**config.mk**
```make
export PLATFORM = asap7
export DESIGN_NAME = bcd_stream_divisibility
export DESIGN_NICKNAME = d
export VERILOG_FILES = /design/src/rtl/bcd_stream_divisibility.sv
export SDC_FILE = /design/constraint.sdc
export NUM_CORES = 1
export LEC_CHECK = 0
export BUFFER_PORTS_ARGS = -buffer_cell BUFx4_ASAP7_75t_R
export CAP_MARGIN = 25
export CORE_MARGIN = 2
export CORE_UTILIZATION = 40
export CORNER = TC
export DETAILED_ROUTE_END_ITERATION = 8
export GPL_ROUTABILITY_DRIVEN = 0
export PLACE_DENSITY_LB_ADDON = 0.15
export SYNTH_ARGS = -nofsm -noshare
export SYNTH_HDL_FRONTEND = slang
export SYNTH_SLANG_ARGS = --single-unit
```
**constraint.sdc**
```tcl
# times in ps, capacitances in fF
create_clock -name clk -period 1330 [get_ports clk]
set_input_delay 266 -clock clk [delete_from_list [all_inputs] [get_ports clk]]
set_output_delay 266 -clock clk [all_outputs]
set_load 10 [all_outputs]
```
**src/rtl/bcd_stream_divisibility.sv**
```systemverilog
`default_nettype none
//==============================================================================
// bcd_stream_divisibility - MSD-first BCD digit stream, running remainder
// modulo DIVISOR, result returned over a valid/ready handshake.
// Rev 1.0
//==============================================================================
module bcd_stream_divisibility #(
    parameter int DIVISOR    = 11,
    parameter int REM_W      = 7,
    parameter int MAX_DIGITS = 8,
    localparam int CNT_W     = $clog2(MAX_DIGITS + 1)
) (
    input  logic             clk,
    input  logic             rst,
    input  logic             digit_valid,
    output logic             digit_ready,
    input  logic [3:0]       digit,
    input  logic             digit_last,
    output logic             result_valid,
    input  logic             result_ready,
    output logic             divisible,
    output logic [REM_W-1:0] remainder,
    output logic             bcd_error,
    output logic             overflow,
    output logic [CNT_W-1:0] digit_count
);

    typedef enum logic [1:0] {
        S_IDLE  = 2'd0,
        S_ACCUM = 2'd1,
        S_DONE  = 2'd2
    } state_t;

    state_t           state_q, state_d;
    logic [REM_W-1:0] rem_q, rem_d;
    logic [CNT_W-1:0] cnt_q, cnt_d;
    logic             err_q, err_d;
    logic             ovf_q, ovf_d;
    logic             div_q, div_d;

    logic             w_accept;
    logic             w_bad;
    logic [3:0]       w_dval;
    logic [9:0]       w_base;
    logic [9:0]       w_sum;
    logic [REM_W-1:0] w_rem;
    logic             w_cnt_full;

    generate
        if (DIVISOR < 2 || DIVISOR > 99 || (1 << REM_W) < DIVISOR || MAX_DIGITS < 1) begin : g_bad_params
            $error("bcd_stream_divisibility: illegal DIVISOR/REM_W/MAX_DIGITS");
        end
    endgenerate

    assign digit_ready = (state_q != S_DONE);
    assign w_accept    = digit_valid && digit_ready;
    assign w_bad       = (digit > 4'd9);
    assign w_dval      = w_bad ? 4'd0 : digit;

    // A fresh frame starts from a zero base, so IDLE and ACCUM share one reducer.
    assign w_base      = (state_q == S_IDLE) ? 10'd0 : 10'(rem_q);
    assign w_sum       = w_base * 10'd10 + 10'(w_dval);
    assign w_rem       = REM_W'(w_sum % 10'(DIVISOR));
    assign w_cnt_full  = (cnt_q == CNT_W'(MAX_DIGITS));

    always_comb begin
        state_d = state_q;
        rem_d   = rem_q;
        cnt_d   = cnt_q;
        err_d   = err_q;
        ovf_d   = ovf_q;
        div_d   = div_q;
        case (state_q)
            S_IDLE: begin
                if (w_accept) begin
                    rem_d   = w_rem;
                    cnt_d   = CNT_W'(1);
                    err_d   = w_bad;
                    ovf_d   = 1'b0;
                    div_d   = (w_rem == '0) && !w_bad;
                    state_d = digit_last ? S_DONE : S_ACCUM;
                end
            end
            S_ACCUM: begin
                if (w_accept) begin
                    rem_d   = w_rem;
                    cnt_d   = w_cnt_full ? cnt_q : cnt_q + CNT_W'(1);
                    err_d   = err_q | w_bad;
                    ovf_d   = ovf_q | w_cnt_full;
                    div_d   = (w_rem == '0) && !(err_q | w_bad);
                    state_d = digit_last ? S_DONE : S_ACCUM;
                end
            end
            S_DONE: begin
                if (result_ready) begin
                    state_d = S_IDLE;
                end
            end
            default: begin
                state_d = S_IDLE;
            end
        endcase
    end

    always_ff @(posedge clk or posedge rst) begin
        if (rst) begin
            state_q <= S_IDLE;
            rem_q   <= '0;
            cnt_q   <= '0;
            err_q   <= 1'b0;
            ovf_q   <= 1'b0;
            div_q   <= 1'b0;
        end else begin
            state_q <= state_d;
            rem_q   <= rem_d;
            cnt_q   <= cnt_d;
            err_q   <= err_d;
            ovf_q   <= ovf_d;
            div_q   <= div_d;
        end
    end

    assign result_valid = (state_q == S_DONE);
    assign divisible    = div_q;
    assign remainder    = rem_q;
    assign bcd_error    = err_q;
    assign overflow     = ovf_q;
    assign digit_count  = cnt_q;

endmodule
`default_nettype wire

```
==> metrics.txt <==
worst hold margin around 60 ps; DP Wirelength ~690 um; register area share after synthesis between 10 and 15%; GRT overflow 0; Setup TNS Final 0 ps; Area Growth Syn to Fin 8.14%; Routed WL 914 um; largest family of logic cells by synthesized area compound AO/OA/AOI/OAI gates; TritonRoute pass-1 iters 4; Post-DRT Antenna Nets 0; clock buffer depth 2; worst-case reg-to-reg path depth 24; adder-cell share of the synthesized area approximately 2.5%; Via Count about 3.5k; CP Buf/Inv Count 4; cell count after synthesis between 300 and 400; Inst Count DP 443; flop and latch count out of synthesis 13; largest net degree at the start of global routing 23; RR Endpoint remainder[1]$_DFFE_PP0P_; post-synthesis simple-gate area fraction 33.1%; Max stage delay on crit path 69 ps; GR Util All Layers around 5.4%; Critical Path RT between 1000 and 1500 ps; CP max FO 20; ys flop type DFFASRHQNx1; area leader, netlist DFFASRHQNx1; Initial Util 41.9%; Tmin final between 1000 and 1500 ps; post-CTS sizing 0; CTS tree built; period utilisation layout between 80% and 90%; Synth area leaders DFFASRHQNx1 12%, AO21x1 8.8%, AND2x2 5.8%, AND3x1 5.6%, NAND2x1 4.7%; critical path capture point type flop; drt wl/cell ~2.0 um; Clock Sinks 13; post-synthesis xor/xnor area fraction roughly 3.6%; Non-Filler Instances between 400 and 500; most frequent CP cell AO21x1; worst setup path start digit[3]; hold crit path type reg -> reg; Max Cap Viol 0; FF-to-FF Start state_q[0]$_DFFE_PP0P_; via/cell ratio 7.90; Row Count 36; die area between 150 and 200 um2; Clock Latency Late Sink 42 ps; reg2reg setup slack approximately 360 ps; Clock Pin Slew Worst Setup and Hold Paths ~24 ps; ratio of cells with drive above 1 in the final layout around 29%; most frequent cells in the layout 41 x AO21x1, 31 x INVx1, 27 x AND2x2; CP arrival around 1100 ps; Clock Tree Root BUFx2; Yosys warnings 1; Avg Cell Area, Syn about 0.11 um2; num ports 25; Iter 0 DRT Violations between 150 and 200; Nets a little under 400; critical path depth in cells 26; die height 14.1 um; Finish-stage setup viols 0; Final Hold Vio Count 0; Slew Limit Fails 0; Yosys top cell area share roughly an eighth; area fraction in compound gates after synthesis between 30% and 40%; Synth async-reset ratio 100%; vias in the first global route 3104; RSZ-0062 raised after global routing false; CTS Hold Bufs 0; most common cell after layout, fill and taps aside AO21x1; CTS Buf Count 3; Cell Area, Synth slightly above 40 um2; Top delay family on crit path simple AND/OR/NAND/NOR gates; port bufs 21; Inserted Diodes 0; Peak Freq 0.897 GHz; global-route wire length before repair around 1500 um; die width 14.1 um; Crit Path Class in -> reg; DR DRC count 0; Worst Setup EP remainder[1]$_DFFE_PP0P_; relative max-transition margin between 40% and 50%; core area around 97 um2; Cell variety after synth 37; Setup Skew 3.44 ps; type of origin of the critical path primary input; setup bufs post-CTS 0; slowest stage cell, crit path NAND2x1; Least-Margin Pin Slew around 170 ps; status complete, no violations; H-tree depth 1
## worst register-to-register path, delay by kind of cell (launching register included)
kind | cells | stage delay [ps]
AOI/OAI and AO/OA | 11 | 369
and+or+nand+nor | 8 | 336
DFF | 1 | 95
adders and majority gates | 2 | 79
buffers and inverters | 2 | 53
xor gates and xnor gates | 1 | 24
## sequential cells by signal, summed over array words and instances (netlist names)
name         cells
digit_count      4
remainder        4
state_q          2
bcd_error        1
divisible        1
overflow         1
## cells by family after synthesis
group,after synthesis
XOR/XNOR,9
AO/OA/AOI/OAI,132
buffers and inverters,56
other,2
adder cells (fa/ha/maj),5
flip-flops,13
AND/OR/NAND/NOR,139
## metrics by stage
| stage | cell area (um2) | util, % | worst slack [ps] |
|---|---|---|---|
| 6_report | 44.0 | 45.3 | 215 |
| 5_1_grt | 44.0 | 45.3 | 184 |
| 4_1_cts | 44.0 | 45.3 | 224 |
| 3_5_place_dp | 43.7 | 45.0 | 178 |
| 3_3_place_gp | 43.7 | 45.0 | 185 |
| 2_1_floorplan | 41.4 | - | 217 |
## layer usage
layer	global-route usage [%]	up-vias	wire length [um]
M3	10.7	194	443
M2	13.2	1984	364
M7	0	-	0
M5	0.594	0	16
M1	-	1339	-
M4	1.68	15	89
M6	0	0	0
## cell type report
cell class / instances / area [um2]
Clock buffer: 4 / 0.292
Sequential cell: 13 / 4.93
Timing Repair Buffer: 23 / 2.32
Tap cell: 72 / 2.10
Multi-Input combinational cell: 285 / 32.1
Fill cell: 542 / 53.1
Tie cell: 19 / 0.831
Inverter: 31 / 1.36
## cells in the mapped netlist, types with 7 or more instances
cell         count
NAND2x1         22
AOI211x1         8
AND3x1          26
AOI22x1          7
AOI21x1         11
AO22x1           9
AO21x1          41
INVx1           31
OA211x2         12
OA21x2          15
DFFASRHQNx1     13
OR4x1           13
OR3x1           20
BUFx2           19
AND2x2          27
AO32x1           9
## worst min path at each step
stage	from	to	cells after the start
3_5_place_dp	bcd_error$_DFFE_PP0P_	bcd_error$_DFFE_PP0P_	1
6_report	bcd_error$_DFFE_PP0P_	bcd_error$_DFFE_PP0P_	1
3_3_place_gp	bcd_error$_DFFE_PP0P_	bcd_error$_DFFE_PP0P_	1
4_1_cts	bcd_error$_DFFE_PP0P_	bcd_error$_DFFE_PP0P_	1
2_1_floorplan	bcd_error$_DFFE_PP0P_	bcd_error$_DFFE_PP0P_	1
5_1_grt	bcd_error$_DFFE_PP0P_	bcd_error$_DFFE_PP0P_	1
Power is not shown: default switching activity piles up to over one toggle a cycle in this logic, so the estimate is an artifact.
